File: config.mk
export PLATFORM = asap7
export DESIGN_NAME = uart_tx_queue
export DESIGN_NICKNAME = d
export VERILOG_FILES = /design/src/rtl/uart_tx_queue_pkg.sv /design/src/rtl/uart_tx_queue_byte_fifo.sv /design/src/rtl/uart_tx_queue.sv
export SDC_FILE = /design/constraint.sdc
export NUM_CORES = 1
export LEC_CHECK = 0
export ABC_AREA = 1
export BUFFER_PORTS_ARGS = -buffer_cell BUFx2_ASAP7_75t_R
export CAP_MARGIN = 0
export CORE_MARGIN = 0.5
export CORE_UTILIZATION = 35
export CORNER = TC
export DETAILED_ROUTE_END_ITERATION = 8
export PLACE_DENSITY = 0.52
export SYNTH_ARGS = -nofsm -noshare
export SYNTH_HDL_FRONTEND = slang
export SYNTH_HIERARCHICAL = 1
export SYNTH_MINIMUM_KEEP_SIZE = 0
export SYNTH_SLANG_ARGS = --single-unit
File: constraint.sdc
# times in ps, capacitances in fF
create_clock -name sys_clk -period 403 [get_ports sys_clk]
set_input_delay 80.6 -clock sys_clk [delete_from_list [all_inputs] [get_ports sys_clk]]
set_output_delay 80.6 -clock sys_clk [all_outputs]
set_load 2 [all_outputs]
File: src/rtl/uart_tx_queue_pkg.sv
// uart_tx_queue_pkg
//   Shared definitions for the UART transmit queue:
//   - state_t and the ST_* state encodings of the transmit FSM
//   - ptr_w()/cnt_w() helpers that derive pointer and count widths from DEPTH
//   - default parameter values and the derived default widths
package uart_tx_queue_pkg;

  typedef logic [2:0] state_t;

  localparam state_t ST_IDLE      = 3'd0;
  localparam state_t ST_LOAD      = 3'd1;
  localparam state_t ST_START     = 3'd2;
  localparam state_t ST_WAIT_BUSY = 3'd3;
  localparam state_t ST_WAIT_DONE = 3'd4;

  // Pointer width indexes DEPTH entries; count needs one more bit to hold DEPTH.
  function automatic int ptr_w(input int depth);
    return $clog2(depth);
  endfunction

  function automatic int cnt_w(input int depth);
    return $clog2(depth) + 1;
  endfunction

  localparam int DEFAULT_DEPTH       = 16;
  localparam int DEFAULT_ACK_TIMEOUT = 4;
  localparam int DEFAULT_PTR_W       = ptr_w(DEFAULT_DEPTH);
  localparam int DEFAULT_CNT_W       = cnt_w(DEFAULT_DEPTH);

endpackage

File: src/rtl/uart_tx_queue_byte_fifo.sv
// byte_fifo
//   Byte-wide synchronous FIFO, DEPTH entries (power of two), pointers wrap
//   modulo DEPTH.
//   Ports:
//     clk, rst            - clock, synchronous active-high reset
//     wr_en, wr_data      - write strobe and byte
//     rd_en               - pop strobe (head advances on this edge)
//     rd_data             - current head byte (valid while !empty)
//     count, full, empty  - occupancy status, updated on the edge after a write/pop
//   A write while full is accepted only if a pop happens on the same edge.
import uart_tx_queue_pkg::*;

module byte_fifo #(
  parameter int DEPTH = DEFAULT_DEPTH
) (
  input  logic                    clk,
  input  logic                    rst,
  input  logic                    wr_en,
  input  logic [7:0]              wr_data,
  input  logic                    rd_en,
  output logic [7:0]              rd_data,
  output logic [cnt_w(DEPTH)-1:0] count,
  output logic                    full,
  output logic                    empty
);

  localparam int PTR_W = ptr_w(DEPTH);
  localparam int CNT_W = cnt_w(DEPTH);

  logic [7:0]       mem [DEPTH];
  logic [PTR_W-1:0] wr_ptr;
  logic [PTR_W-1:0] rd_ptr;
  logic             rd_ok;
  logic             wr_ok;

  assign rd_ok = rd_en && !empty;
  // When full, the slot freed by a same-edge pop takes the new byte.
  assign wr_ok = wr_en && (!full || rd_ok);

  assign full    = (count == CNT_W'(DEPTH));
  assign empty   = (count == '0);
  assign rd_data = mem[rd_ptr];

  always_ff @(posedge clk) begin
    if (rst) begin
      wr_ptr <= '0;
      rd_ptr <= '0;
      count  <= '0;
    end else begin
      if (wr_ok) wr_ptr <= wr_ptr + 1'b1;
      if (rd_ok) rd_ptr <= rd_ptr + 1'b1;
      case ({wr_ok, rd_ok})
        2'b10:   count <= count + 1'b1;
        2'b01:   count <= count - 1'b1;
        default: count <= count;
      endcase
    end
  end

  // Storage is not reset; only pointers and count define contents.
  always_ff @(posedge clk) begin
    if (!rst && wr_ok) mem[wr_ptr] <= wr_data;
  end

endmodule

File: src/rtl/uart_tx_queue.sv
// uart_tx_queue
//   Queues bytes from an upstream producer and hands them one at a time to a
//   UART transmitter.
//   Ports:
//     sys_clk, rst        - clock, synchronous active-high reset
//     data_in, wr_en      - byte to enqueue, one byte per high wr_en cycle
//     busy_flag           - UART transmitter busy while a frame shifts out
//     tx_data, tx_en      - byte to send and its single-cycle start pulse
//     count, full, empty  - queue occupancy
//     overflow            - sticky, set when a write is dropped; cleared by rst
//     state_dbg           - current FSM state (ST_* encodings)
//   Handshake: tx_en is high for exactly one cycle (START) with tx_data stable;
//   the transmitter acknowledges by raising busy_flag, and the next byte is
//   only loaded once busy_flag has fallen again. If busy_flag never rises
//   within ACK_TIMEOUT cycles the byte counts as sent and is not retried.
import uart_tx_queue_pkg::*;

module uart_tx_queue #(
  parameter int DEPTH       = DEFAULT_DEPTH,
  parameter int ACK_TIMEOUT = DEFAULT_ACK_TIMEOUT
) (
  input  logic                    sys_clk,
  input  logic                    rst,
  input  logic [7:0]              data_in,
  input  logic                    wr_en,
  input  logic                    busy_flag,
  output logic [7:0]              tx_data,
  output logic                    tx_en,
  output logic [cnt_w(DEPTH)-1:0] count,
  output logic                    full,
  output logic                    empty,
  output logic                    overflow,
  output state_t                  state_dbg
);

  localparam int TMR_W = $clog2(ACK_TIMEOUT + 1);

  state_t           state;
  state_t           state_nxt;
  logic [TMR_W-1:0] timer;
  logic             pop;
  logic [7:0]       head;

  assign pop       = (state == ST_LOAD);
  assign tx_en     = (state == ST_START);
  assign state_dbg = state;

  byte_fifo #(.DEPTH(DEPTH)) u_fifo (
    .clk     (sys_clk),
    .rst     (rst),
    .wr_en   (wr_en),
    .wr_data (data_in),
    .rd_en   (pop),
    .rd_data (head),
    .count   (count),
    .full    (full),
    .empty   (empty)
  );

  always_comb begin
    state_nxt = state;
    case (state)
      ST_IDLE:      if (!empty && !busy_flag) state_nxt = ST_LOAD;
      ST_LOAD:      state_nxt = ST_START;
      ST_START:     state_nxt = ST_WAIT_BUSY;
      ST_WAIT_BUSY: begin
        if (busy_flag)                               state_nxt = ST_WAIT_DONE;
        else if (timer == TMR_W'(ACK_TIMEOUT - 1))   state_nxt = ST_IDLE;
      end
      ST_WAIT_DONE: if (!busy_flag) state_nxt = ST_IDLE;
      default:      state_nxt = ST_IDLE;
    endcase
  end

  always_ff @(posedge sys_clk) begin
    if (rst) begin
      state    <= ST_IDLE;
      timer    <= '0;
      tx_data  <= 8'h00;
      overflow <= 1'b0;
    end else begin
      state <= state_nxt;
      // Timer counts cycles spent in WAIT_BUSY; cleared on the way in.
      if (state == ST_WAIT_BUSY) timer <= timer + 1'b1;
      else                       timer <= '0;
      if (pop) tx_data <= head;
      // A write while full is dropped unless the LOAD pop frees a slot.
      if (wr_en && full && !pop) overflow <= 1'b1;
    end
  end

endmodule

Yosys cells after proc, flatten, opt, wreduce, memory -nomap -nowiden
Memories as Yosys holds them, arrays and structs flattened. A register that Yosys moved wholly into a read port is not among the register bits. Index checks and enable logic that the tools add are counted.

$add $sub $neg: 5. Equal/unequal tests: 11. Muxes and demuxes: 8. Bitwise operators: 1. Reduce and logical (&&, ||, !) cells: 17.

Operators by type and width (number): $pmux 3 s5 (1); $mux 3 (4); $pmux 5 s2 (1); $eq 3x2->1 const B (3); $add 4x1->4 const B (2); $logic_and 1x1->1 (6); $add 5x1->5 const B (1); $eq 5x5->1 const B (1); $logic_not 1->1 (5); $logic_not 5->1 (1); $sub 5x1->5 const B (1); $ne 2x2->1 const B (2); $add 3x1->3 const B (1); $eq 3x1->1 const B (1); $eq 3x3->1 const B (1); $logic_not 3->1 (1); $ne 3x3->1 const B (1); $reduce_and 3->1 (1); $eq 2x1->1 const B (1); $eq 2x2->1 const B (1); $mux 1 (2); $reduce_bool 2->1 (1); $reduce_or 2->1 (1); $logic_or 1x1->1 (1); $not 1->1 (1).

Bits in registers: 20. Memory bits (writable): 128. Input port bits: 12. Output and inout port bits: 20. Word-level logic and storage cells: 49. Memories kept: 1.

Memory list: u_fifo.mem (depth 16, bits a word 8, read ports 1, clocked after memory_dff 1, write ports 1, line uart_tx_queue_byte_fifo.sv:30) `logic [7:0] mem [DEPTH];`.

Depth between registers and ports, before layout
Gate-level depths: netlist of run 1.

Word-level depth: 8. Mapped depth: 16. Gate-level depth less buffers: 15.

By module
The synthesis of run 1 kept the hierarchy.

By module, submodules not included: byte_fifo (times used 1, cells an instance 1015, area an instance 132.547 um2, seq. area each 42.282 um2); uart_tx_queue (times used 1, cells an instance 83, area an instance 10.629 um2, seq. area each 4.374 um2).

Worst setup path after synthesis of run 1
Ideal clock, no wire load.

Kind: register to register. Start point: reg state[0] (netlist: state_dbg[0]). End point: reg u_fifo.count[3]. Setup time: 21.2 ps. Data arrival time: 394.6 ps. Required time: 381.8 ps. Setup slack: -12.7 ps. Stages on the path, launching flop included: 16. Buffers on the path: 1. Period minus slack after synthesis: 415.7 ps. Cells stage by stage: DFFHQNx1 INVx3 NAND2x2 NOR2x2 BUFx6f INVx1 AOI21x1 NAND2x1 INVx1 FAx1 INVx1 FAx1 INVx1 AOI21x1 NOR3x1 NOR3x1.

Longest elaborated chain between the ends: 6. Elaborated cells on any way between the ends: 8. Those cells by class: eq/ne: 3; mux: 1; reduce/logical: 4.

Ends and longest elaborated chain: from (decl) (line uart_tx_queue.sv:38) `state_t state;`; from (signal assigned) (line uart_tx_queue.sv:82) `state <= state_nxt;`; $eq 3x1->1 * (line uart_tx_queue.sv:44) `assign pop = (state == ST_LOAD);`; net pop (line uart_tx_queue.sv:41) `logic pop;`; $logic_and 1x1->1 * (line uart_tx_queue_byte_fifo.sv:36) `assign rd_ok = rd_en && !empty;`; $logic_or 1x1->1 (line uart_tx_queue_byte_fifo.sv:38) `assign wr_ok = wr_en && (!full || rd_ok);`; $logic_and 1x1->1 (line uart_tx_queue_byte_fifo.sv:38); $eq 2x1->1 or $eq 2x2->1 (tied branches) (line uart_tx_queue_byte_fifo.sv:52) `case ({wr_ok, rd_ok})`; $pmux 5 s2 or $reduce_bool 2->1 (tied branches); to (signal assigned) (line uart_tx_queue_byte_fifo.sv:53) `2'b10: count <= count + 1'b1;`; to (signal assigned) (line uart_tx_queue_byte_fifo.sv:54) `2'b01: count <= count - 1'b1;`; to (signal assigned) (line uart_tx_queue_byte_fifo.sv:55) `default: count <= count;`; to (decl) (line uart_tx_queue_byte_fifo.sv:22) `output logic [cnt_w(DEPTH)-1:0] count,`.

Mark *: on every way through the listed nets, which the timed path passes. The rest lies on a longest branch. A chain may end at the register's enable or synchronous reset.

Worst setup path in the final report of run 1
Start point: reg state[0] (netlist: state_dbg[0]). End point: reg u_fifo.count[3].

Longest elaborated chain between the ends: 6. Elaborated cells on any way between the ends: 8. Those cells by class: eq/ne: 3; mux: 1; reduce/logical: 4.

Ends and longest elaborated chain (line): $eq 3x1->1 * (uart_tx_queue.sv:44); $logic_and 1x1->1 * (uart_tx_queue_byte_fifo.sv:36); $logic_or 1x1->1 (uart_tx_queue_byte_fifo.sv:38); $logic_and 1x1->1 (uart_tx_queue_byte_fifo.sv:38); $eq 2x1->1 or $eq 2x2->1 (tied branches) (uart_tx_queue_byte_fifo.sv:52); $pmux 5 s2 or $reduce_bool 2->1 (tied branches).

Every way passes the cells marked *; elsewhere a longest branch is shown, timed or not.

==> results.toml, run 1 <==
[final_layout]
finalInstanceArea_um2 = 149
drive_gt1_frac = 0.226
diodes = 0
fin_util = 0.371
fill_cells = 1951
nets = 1105
area_delta_synth_final_pct = 4.36

[setup_path]
cp-start-kind = "register"
cp_max_fo = 4
worstRegToRegCells = 15
cp_top_family = "buffers and inverters"
r2r_slack_ps = 27
crit_buf_inv = 6
worst-setup-path-type = "reg2reg"
end_kind = "register"
path_cells = "INVx3 -> NAND2x2 -> NOR2x2 -> INVx4 -> AOI21x1 -> NAND2x1 -> INVx2 -> FAx1 -> INVx1 -> FAx1 -> INVx1 -> AOI21x1 -> INVx1 -> AOI21x1 -> NOR3x1"
arrival_ps = 457
cpMaxStageDelayCell = "DFFHQNx1"
cp.required_ps = 484
critPathMaxStageDelay_ps = 70
r2r_end = "u_fifo/count[3]$_SDFFE_PP0P_"
crit_start = "state_dbg[0]$_SDFFE_PP0P_"
worstReg2RegStart = "state_dbg[0]$_SDFFE_PP0P_"

[global_routing]
grt_overflow_total = 0
track_usage = 0.0805
grt_pass1_wl_um = 4520
grt_pass1_vias = 8130
grt_max_degree = 44

[floorplan]
die_height_um = 21.2
core_um2 = 402
start_util = 0.356
die_x_um = 21.2
fp-row-count = 74
io_pins = 32
dieArea_um2 = 451

[clock_network]
root_buffer = "BUFx4"
htree_levels = 4
clock_sinks = 160
clk_latency_ps = 87
postCtsHoldBufs = 0
cts_setup_buffers = 0
cts_resized = 0
clk_path_buf_depth = 2
cts_tree = "done"
cts.clk_slew.worst_paths_ps = 17
numCtsBuffers = 17

[hold_path]
hold_class = "in2reg"
min_path_cells = 3
worstHoldStart = "busy_flag"
whs_endpoint = "state_dbg[2]$_SDFFE_PP0P_"

[drt]
wl_per_cell_um = 2.34
drt-initial-drc-count = 81
wl_um = 2930
viasPerCell = 7.02
drc = 0
antenna_left = 0
num_vias = 8787
drtPass1Iterations = 3

[placement]
placement.io_buffers = 31
gp_congestion = 0.534
post-dp-hpwl_um = 1850
place_area_um2 = 144

[sta]
timing.hold.ws_ps = 25.3
fin_worst_skew_ps = 5.90
fin_tns_setup_ps = 0
rsz0062_at_grt = "false"
layout_min_cycle_time_ps = 376
worst_pin_slew_ps = 149
setup_viol = 0
slew_headroom = 0.534
fmax_ghz = 2.66
min_period_over_period = 0.933
slew_violations = 0
hold_viol = 0

[power]
power_leakage_nw = 131
p_switching_w = 0.000575
internal_power_w = 0.00107
p_sw_frac = 0.351
p_per_area_nw_per_um2 = 11000
p_clk_frac = 0.274
pwr-share-seq = 0.388
irDropWorstVdd_uv = 3240
comb_power_share = 0.338

[synthesis]
avgSynthCellArea_um2 = 0.130
synth_compound_area_frac = 0.230
synth_simple_gate_area_frac = 0.325
synth_comb_area_leader = "simple AND/OR/NAND/NOR gates"
ys_types = 26
seq_area_frac_synth = 0.326
synth-adder-area-share = 0.00285
yosys_warnings = 33
netlist_area_um2 = 143
ys_seq_elements = 160
synth_xor_area_frac = 0.00336
syn-num-nets = 1112
synthesis.instances = 1098

[run_status]
status = "completed"

[flow_run]
drv_cap = 0
## Yosys cell counts
cell / number / share of area
AO21x1: 112 / 0.068
NOR3x1: 131 / 0.15
NOR3x2: 1 / 0.0020
NAND2x2: 6 / 0.0061
AND3x1: 10 / 0.0061
NAND3x2: 1 / 0.0020
OA21x2: 67 / 0.048
DFFHQNx1: 160 / 0.33
FAx1: 2 / 0.0029
XOR2x2: 3 / 0.0034
AOI21x1: 130 / 0.11
OR2x2: 1 / 0.00061
OAI21x1: 10 / 0.0081
NOR2x2: 47 / 0.048
INVx1: 132 / 0.040
INVx2: 2 / 0.00081
INVx3: 2 / 0.0010
AND2x2: 10 / 0.0061
BUFx2: 44 / 0.022
BUFx6f: 13 / 0.013
NAND2x1: 58 / 0.035
NOR2x1: 102 / 0.062
BUFx3: 30 / 0.018
NAND3x1: 1 / 0.0011
OR3x1: 14 / 0.0086
BUFx12f: 9 / 0.016
## metrics by stage
stage                     worst slack, ps  total power (W)  instances
after floorplan                     0.264          0.00113       1098
after global placement               35.7          0.00121       1220
after detailed placement             29.0          0.00121       1220
after CTS                            25.4          0.00165       1251
after global routing                 5.65          0.00170       1251
final                                26.9          0.00164       1251
## cell type report
class | count | area [µm²] | area share
multi-input combinational | 706 | 80.4 | 0.538
sequential | 160 | 46.7 | 0.312
timing repair buffer | 70 | 6.37 | 0.0426
inverter | 136 | 6.17 | 0.0413
clock buffer | 22 | 4.68 | 0.0313
tap | 148 | 4.32 | 0.0289
clock inverter | 9 | 0.816 | 0.00546
## flip-flops by register name, summed over array words and instances, names as in the netlist, named ones only
register and cells:
u_fifo/mem 128, tx_data 8, u_fifo/count 5, u_fifo/rd_ptr 4, u_fifo/wr_ptr 4, state_dbg 3, timer 3, overflow 1
## power groups by stage
| stage | Combinational (W) | Clock (W) | Sequential, W |
|---|---|---|---|
| 2_1_floorplan | 0.000479 | 0 | 0.000647 |
| 3_3_place_gp | 0.000558 | 0 | 0.000653 |
| 3_5_place_dp | 0.000559 | 0 | 0.000654 |
| 4_1_cts | 0.000560 | 0.000457 | 0.000637 |
| 5_1_grt | 0.000587 | 0.000474 | 0.000639 |
| 6_report | 0.000555 | 0.000450 | 0.000636 |
## logic make-up after synthesis
| logic type | count (synthesis) |
|---|---|
| AND/OR/NAND/NOR | 382 |
| adder cells (fa/ha/maj) | 2 |
| AO/OA/AOI/OAI | 319 |
| buffers and inverters | 232 |
| flip-flops | 160 |
| XOR/XNOR | 3 |
## how the worst max path moves through the flow
stage | endpoint | cells past startpoint
finish | u_fifo/count[3]$_SDFFE_PP0P_ | 15
global route | u_fifo/count[3]$_SDFFE_PP0P_ | 15
CTS | u_fifo/count[3]$_SDFFE_PP0P_ | 15
detailed placement | u_fifo/count[3]$_SDFFE_PP0P_ | 15
global placement | u_fifo/count[3]$_SDFFE_PP0P_ | 15
floorplan | u_fifo/count[3]$_SDFFE_PP0P_ | 15
## worst min-delay path, delay by kind of cell
kind | cells | cell delay, ps
buf+inv | 1 | 20
simple gates | 1 | 16
compound gates | 1 | 9
## per-layer routing
layer	share of wire	vias up	global-route usage	wire (µm)
M5	0.0089	0	0.0129	26
M3	0.48	259	0.156	1400
M6	0	0	0	0
M7	0	-	0	0
M4	0.046	24	0.0185	135
M1	-	3529	-	-
M2	0.47	4975	0.205	1360
## cells in the final DEF, fill, tap and decap left out, drive strengths merged
cell type	netlist	final
AND3	10	10
OAI21	10	10
NOR3	132	132
DFFHQN	160	160
OA21	67	67
XOR2	3	3
NAND3	2	2
AO21	112	112
NAND2	64	64
NOR2	149	149
OR2	1	1
AOI21	130	130
INV	136	145
OR3	14	14
AND2	10	10
FA	2	2
BUF	96	92
Note: power is estimated with default switching activity, not from simulation.
==> run 2, diff against run 1 <==
--- a/config.mk
+++ b/config.mk
@@ -12,7 +12,7 @@
 export CORE_UTILIZATION = 35
 export CORNER = TC
 export DETAILED_ROUTE_END_ITERATION = 8
-export PLACE_DENSITY = 0.52
+export PLACE_DENSITY = 0.5
 export SYNTH_ARGS = -nofsm -noshare
 export SYNTH_HDL_FRONTEND = slang
 export SYNTH_HIERARCHICAL = 1
==> constraint.sdc (replaced) <==
# times in ps, capacitances in fF
create_clock -name sys_clk -period 440 [get_ports sys_clk]
set_input_delay 88 -clock sys_clk [delete_from_list [all_inputs] [get_ports sys_clk]]
set_output_delay 88 -clock sys_clk [all_outputs]
set_load 2 [all_outputs]
==> results.toml, run 2 (synthesis gave the netlist of run 1 again) <==
[final_layout]
layout_commonest_cell = "DFFHQNx1"
final_cell_mix = "159 x DFFHQNx1, 131 x NOR3x1, 130 x AOI21x1, 127 x INVx1, 112 x AO21x1"
nets = 1096
top_register = "u_fifo/mem"
drive_gt1_frac = 0.218
largest_reg_flops = 128
area_delta_synth_final_pct = 4.00
diodes = 0
reg.largest.list = "u_fifo/mem: 128 flops, tx_data: 8 flops, u_fifo/count: 5 flops"
fin_util = 0.370

[sta]
fin_tns_setup_ps = 0
fmax_ghz = 2.63
rsz0062_at_grt = "false"
fin_worst_skew_ps = 6.12
worst_pin_slew_ps = 147
layout_min_cycle_time_ps = 381
slew_violations = 0
hold_viol = 0
setup_viol = 0
slew_headroom = 0.541
min_period_over_period = 0.866

[hold_path]
worstHoldStart = "rst"
whs_endpoint = "u_fifo/count[3]$_SDFFE_PP0P_"
min_path_cells = 2
hold_class = "in2reg"

[power]
p_clk_frac = 0.280
p_per_area_nw_per_um2 = 10100
internal_power_w = 0.000985
power_leakage_nw = 130
irDropWorstVdd_uv = 2810
p_sw_frac = 0.344
pwr-share-seq = 0.387
comb_power_share = 0.333
p_switching_w = 0.000518

[setup_path]
cp.required_ps = 522
r2r_end = "u_fifo/count[3]$_SDFFE_PP0P_"
worstReg2RegStart = "state_dbg[0]$_SDFFE_PP0P_"
worstRegToRegCells = 15
cp-start-kind = "register"
worst-setup-path-type = "reg2reg"
arrival_ps = 463
r2r_slack_ps = 59
end_kind = "register"
cp_max_fo = 4

[drt]
drtPass1Iterations = 3
routed-wl-m3_um = 1370
m4_length_um = 127
wl_um = 2910
viasPerCell = 6.90
wl_per_cell_um = 2.34
antenna_left = 0
num_vias = 8582
drt-initial-drc-count = 104
drc = 0
wl_m2_um = 1370

[floorplan]
start_util = 0.356
dieArea_um2 = 451
core_um2 = 402
die_x_um = 21.2
fp-row-count = 74
die_height_um = 21.2
io_pins = 32

[clock_network]
cts_resized = 0
postCtsHoldBufs = 0
htree_levels = 4
numCtsBuffers = 17
clock_sinks = 160
cts_setup_buffers = 0
clk_latency_ps = 87
clk_path_buf_depth = 2
root_buffer = "BUFx4"
cts.clk_slew.worst_paths_ps = 16
cts_tree = "done"

[global_routing]
grt_max_degree = 65
grt_pass1_vias = 7989
grt_pass1_wl_um = 4480
track_usage = 0.0803
grt_overflow_total = 0

[placement]
post-dp-hpwl_um = 1750
placement.io_buffers = 31
gp_congestion = 0.531

[flow_run]
drv_cap = 0

[run_status]
status = "completed"
[run 2: cell types whose count changed in the layout (fill, tap and decap cells not counted), sizes merged]
cell,delta
INV,-5
BUF,-3
[run 2: worst max-delay path by stage]
stage,to,cells past startpoint,startpoint,slack (ps)
after floorplan,u_fifo/count[3]$_SDFFE_PP0P_,15,state_dbg[0]$_SDFFE_PP0P_,24
after global placement,u_fifo/count[3]$_SDFFE_PP0P_,13,state_dbg[2]$_SDFFE_PP0P_,61
after detailed placement,u_fifo/count[3]$_SDFFE_PP0P_,14,state_dbg[0]$_SDFFE_PP0P_,55
after CTS,u_fifo/count[3]$_SDFFE_PP0P_,15,state_dbg[0]$_SDFFE_PP0P_,57
after global routing,u_fifo/count[3]$_SDFFE_PP0P_,15,state_dbg[0]$_SDFFE_PP0P_,33
final,u_fifo/count[3]$_SDFFE_PP0P_,15,state_dbg[0]$_SDFFE_PP0P_,59
[run 2: per-stage QoR]
| step | total power, W | setup slack, ps | cells | hold slack (ps) | cell area, µm² |
|---|---|---|---|---|---|
| floorplan | 0.00103 | 24.3 | 1098 | 51.0 | 143 |
| global placement | 0.00110 | 61.5 | 1211 | 53.9 | 143 |
| detailed placement | 0.00110 | 54.5 | 1211 | 54.0 | 143 |
| CTS | 0.00152 | 56.7 | 1243 | 23.3 | 149 |
| global route | 0.00156 | 33.5 | 1243 | 22.2 | 149 |
| finish | 0.00150 | 59.1 | 1243 | 28.0 | 149 |
[run 2: critical path, cell delays in order, from the launching register on]
cell and delay, ps:
DFFHQNx1 69, INVx3 15, NAND2x2 17, NOR2x2 16, INVx1 18, AOI21x1 15, NAND2x1 18, INVx1 21
FAx1 32, INVx1 25, FAx1 35, INVx1 25, AOI21x1 23, INVx1 14, AOI21x1 14, NOR3x1 17
[run 2: layout make-up]
type | instances | area [µm²]
well taps | 148 | 4.32
fillers | 1977 | 254
clock buffers | 28 | 5.29
repair buffers | 61 | 5.76
multi-input cells | 706 | 80.4
flip-flops and latches | 160 | 46.7
inverters | 136 | 6.11
clock inverters | 4 | 0.365
[run 2: power groups by stage]
stage,clock network [W],registers [W],logic (W)
2_1_floorplan,0,0.000592,0.000437
3_3_place_gp,0,0.000597,0.000505
3_5_place_dp,0,0.000598,0.000506
4_1_cts,0.000428,0.000582,0.000507
5_1_grt,0.000441,0.000585,0.000532
6_report,0.000421,0.000582,0.000500
[run 2: routing by layer]
layer,vias up,GRT usage,part of all wire
M7,-,0,0
M6,0,0,0
M5,0,0.0148,0.013
M4,31,0.0186,0.044
M3,221,0.154,0.47
M2,4817,0.204,0.47
M1,3513,-,-
==> run 3, diff against run 2 <==
--- a/config.mk
+++ b/config.mk
@@ -12,6 +12,7 @@
 export CORE_UTILIZATION = 35
 export CORNER = TC
 export DETAILED_ROUTE_END_ITERATION = 8
+export MAX_ROUTING_LAYER = M5
 export PLACE_DENSITY = 0.5
 export SYNTH_ARGS = -nofsm -noshare
 export SYNTH_HDL_FRONTEND = slang
==> results.toml, run 3 (synthesis gave the netlist of run 1 again) <==
[hold_path]
min_path_cells = 2
whs_endpoint = "u_fifo/count[3]$_SDFFE_PP0P_"
hold_class = "in2reg"
worstHoldStart = "rst"

[final_layout]
final_cell_mix = "159 x DFFHQNx1, 131 x NOR3x1, 130 x AOI21x1, 127 x INVx1, 112 x AO21x1"
reg.largest.list = "u_fifo/mem: 128 flops, tx_data: 8 flops, u_fifo/count: 5 flops"
drive_gt1_frac = 0.216
largest_reg_flops = 128
nets = 1096
stdcell_count = 1240
area_delta_synth_final_pct = 4.12
diodes = 0
top_register = "u_fifo/mem"
layout_commonest_cell = "DFFHQNx1"

[sta]
setup_viol = 0
slew_headroom = 0.536
worst_pin_slew_ps = 148
slew_violations = 0
fmax_ghz = 2.61
fin_worst_skew_ps = 7.52
min_period_over_period = 0.869
layout_min_cycle_time_ps = 382
rsz0062_at_grt = "false"
hold_viol = 0
fin_tns_setup_ps = 0

[flow_run]
drv_cap = 0

[placement]
dp.cells = 1211
placement.io_buffers = 31
post-dp-hpwl_um = 1760
gp_congestion = 0.566

[setup_path]
worst-setup-path-type = "reg2reg"
arrival_ps = 464
end_kind = "register"
cpMaxStageDelayCell = "DFFHQNx1"
cp.required_ps = 522
crit_buf_inv = 5
worstRegToRegCells = 14
cp_top_family = "buffers and inverters"
path_cells = "NAND2x2 -> NOR2x2 -> INVx1 -> AOI21x1 -> NAND2x1 -> INVx1 -> FAx1 -> INVx1 -> FAx1 -> INVx1 -> AOI21x1 -> INVx1 -> AOI21x1 -> NOR3x1"
cp_common_cell = "INVx1"
r2r_end = "u_fifo/count[3]$_SDFFE_PP0P_"
cp_max_fo = 5
critPathMaxStageDelay_ps = 72
r2r_slack_ps = 58
crit_start = "state_dbg[2]$_SDFFE_PP0P_"
cp-start-kind = "register"
worstReg2RegStart = "state_dbg[2]$_SDFFE_PP0P_"

[clock_network]
root_buffer = "BUFx4"
clock_sinks = 160
numCtsBuffers = 17
clk_path_buf_depth = 2
cts_tree = "done"
clk_latency_ps = 88
postCtsHoldBufs = 0
cts_setup_buffers = 0
cts.clk_slew.worst_paths_ps = 16
htree_levels = 4
cts_resized = 0

[drt]
drtPass1Iterations = 2
wl_um = 2900
wl_per_cell_um = 2.34
antenna_left = 0
num_vias = 8553
viasPerCell = 6.90
drc = 0
drt-initial-drc-count = 120

[floorplan]
dieArea_um2 = 451
die_height_um = 21.2
fp-row-count = 74
die_x_um = 21.2
core_um2 = 402
start_util = 0.356
io_pins = 32

[global_routing]
grt_pass1_wl_um = 4480
track_usage = 0.105
grt_overflow_total = 0
grt_max_degree = 65
grt_pass1_vias = 7973

[run_status]
status = "completed"

[power]
power_leakage_nw = 130
p_per_area_nw_per_um2 = 10200
irDropWorstVdd_uv = 2950
[run 3: stage by stage]
step / setup WS, ps / utilization / power [W] / hold slack [ps] / instance area [µm²]
3_5_place_dp: 55.9 / 0.356 / 0.00110 / 54.5 / 143
2_1_floorplan: 24.3 / - / 0.00103 / 51.0 / 143
4_1_cts: 56.5 / 0.370 / 0.00153 / 23.9 / 149
5_1_grt: 32.3 / 0.370 / 0.00157 / 21.1 / 149
3_3_place_gp: 61.0 / 0.356 / 0.00110 / 53.9 / 143
6_report: 57.5 / 0.370 / 0.00152 / 28.8 / 149
[run 3: report_power, final]
group	internal, W	switching [W]
Clock	0.000261	0.000173
Sequential	0.000544	0.0000376
Combinational	0.000194	0.000305
[run 3: how the worst max path moves through the flow]
| stage | endpoint | slack (ps) | cells past startpoint |
|---|---|---|---|
| after floorplan | u_fifo/count[3]$_SDFFE_PP0P_ | 24 | 15 |
| after global placement | u_fifo/count[3]$_SDFFE_PP0P_ | 61 | 13 |
| after detailed placement | u_fifo/count[3]$_SDFFE_PP0P_ | 56 | 14 |
| after CTS | u_fifo/count[3]$_SDFFE_PP0P_ | 57 | 14 |
| after global routing | u_fifo/count[3]$_SDFFE_PP0P_ | 32 | 15 |
| final | u_fifo/count[3]$_SDFFE_PP0P_ | 58 | 14 |
[run 3: metal layers]
layer / GRT usage / share of wire / wire length, µm / vias up
M1: - / - / - / 3509
M2: 0.204 / 0.47 / 1360 / 4788
M3: 0.154 / 0.48 / 1380 / 225
M4: 0.0161 / 0.040 / 117 / 31
M5: 0.0178 / 0.016 / 45 / 0
M6: - / 0 / 0 / 0
M7: - / 0 / 0 / -
[run 3: cell type report]
class,instances,area (µm²)
clock buffer,25,5.39
fill,1926,253
multi-input combinational,706,80.4
inverter,136,6.11
timing repair buffer,61,5.82
sequential,160,46.7
tap,148,4.32
clock inverter,4,0.379
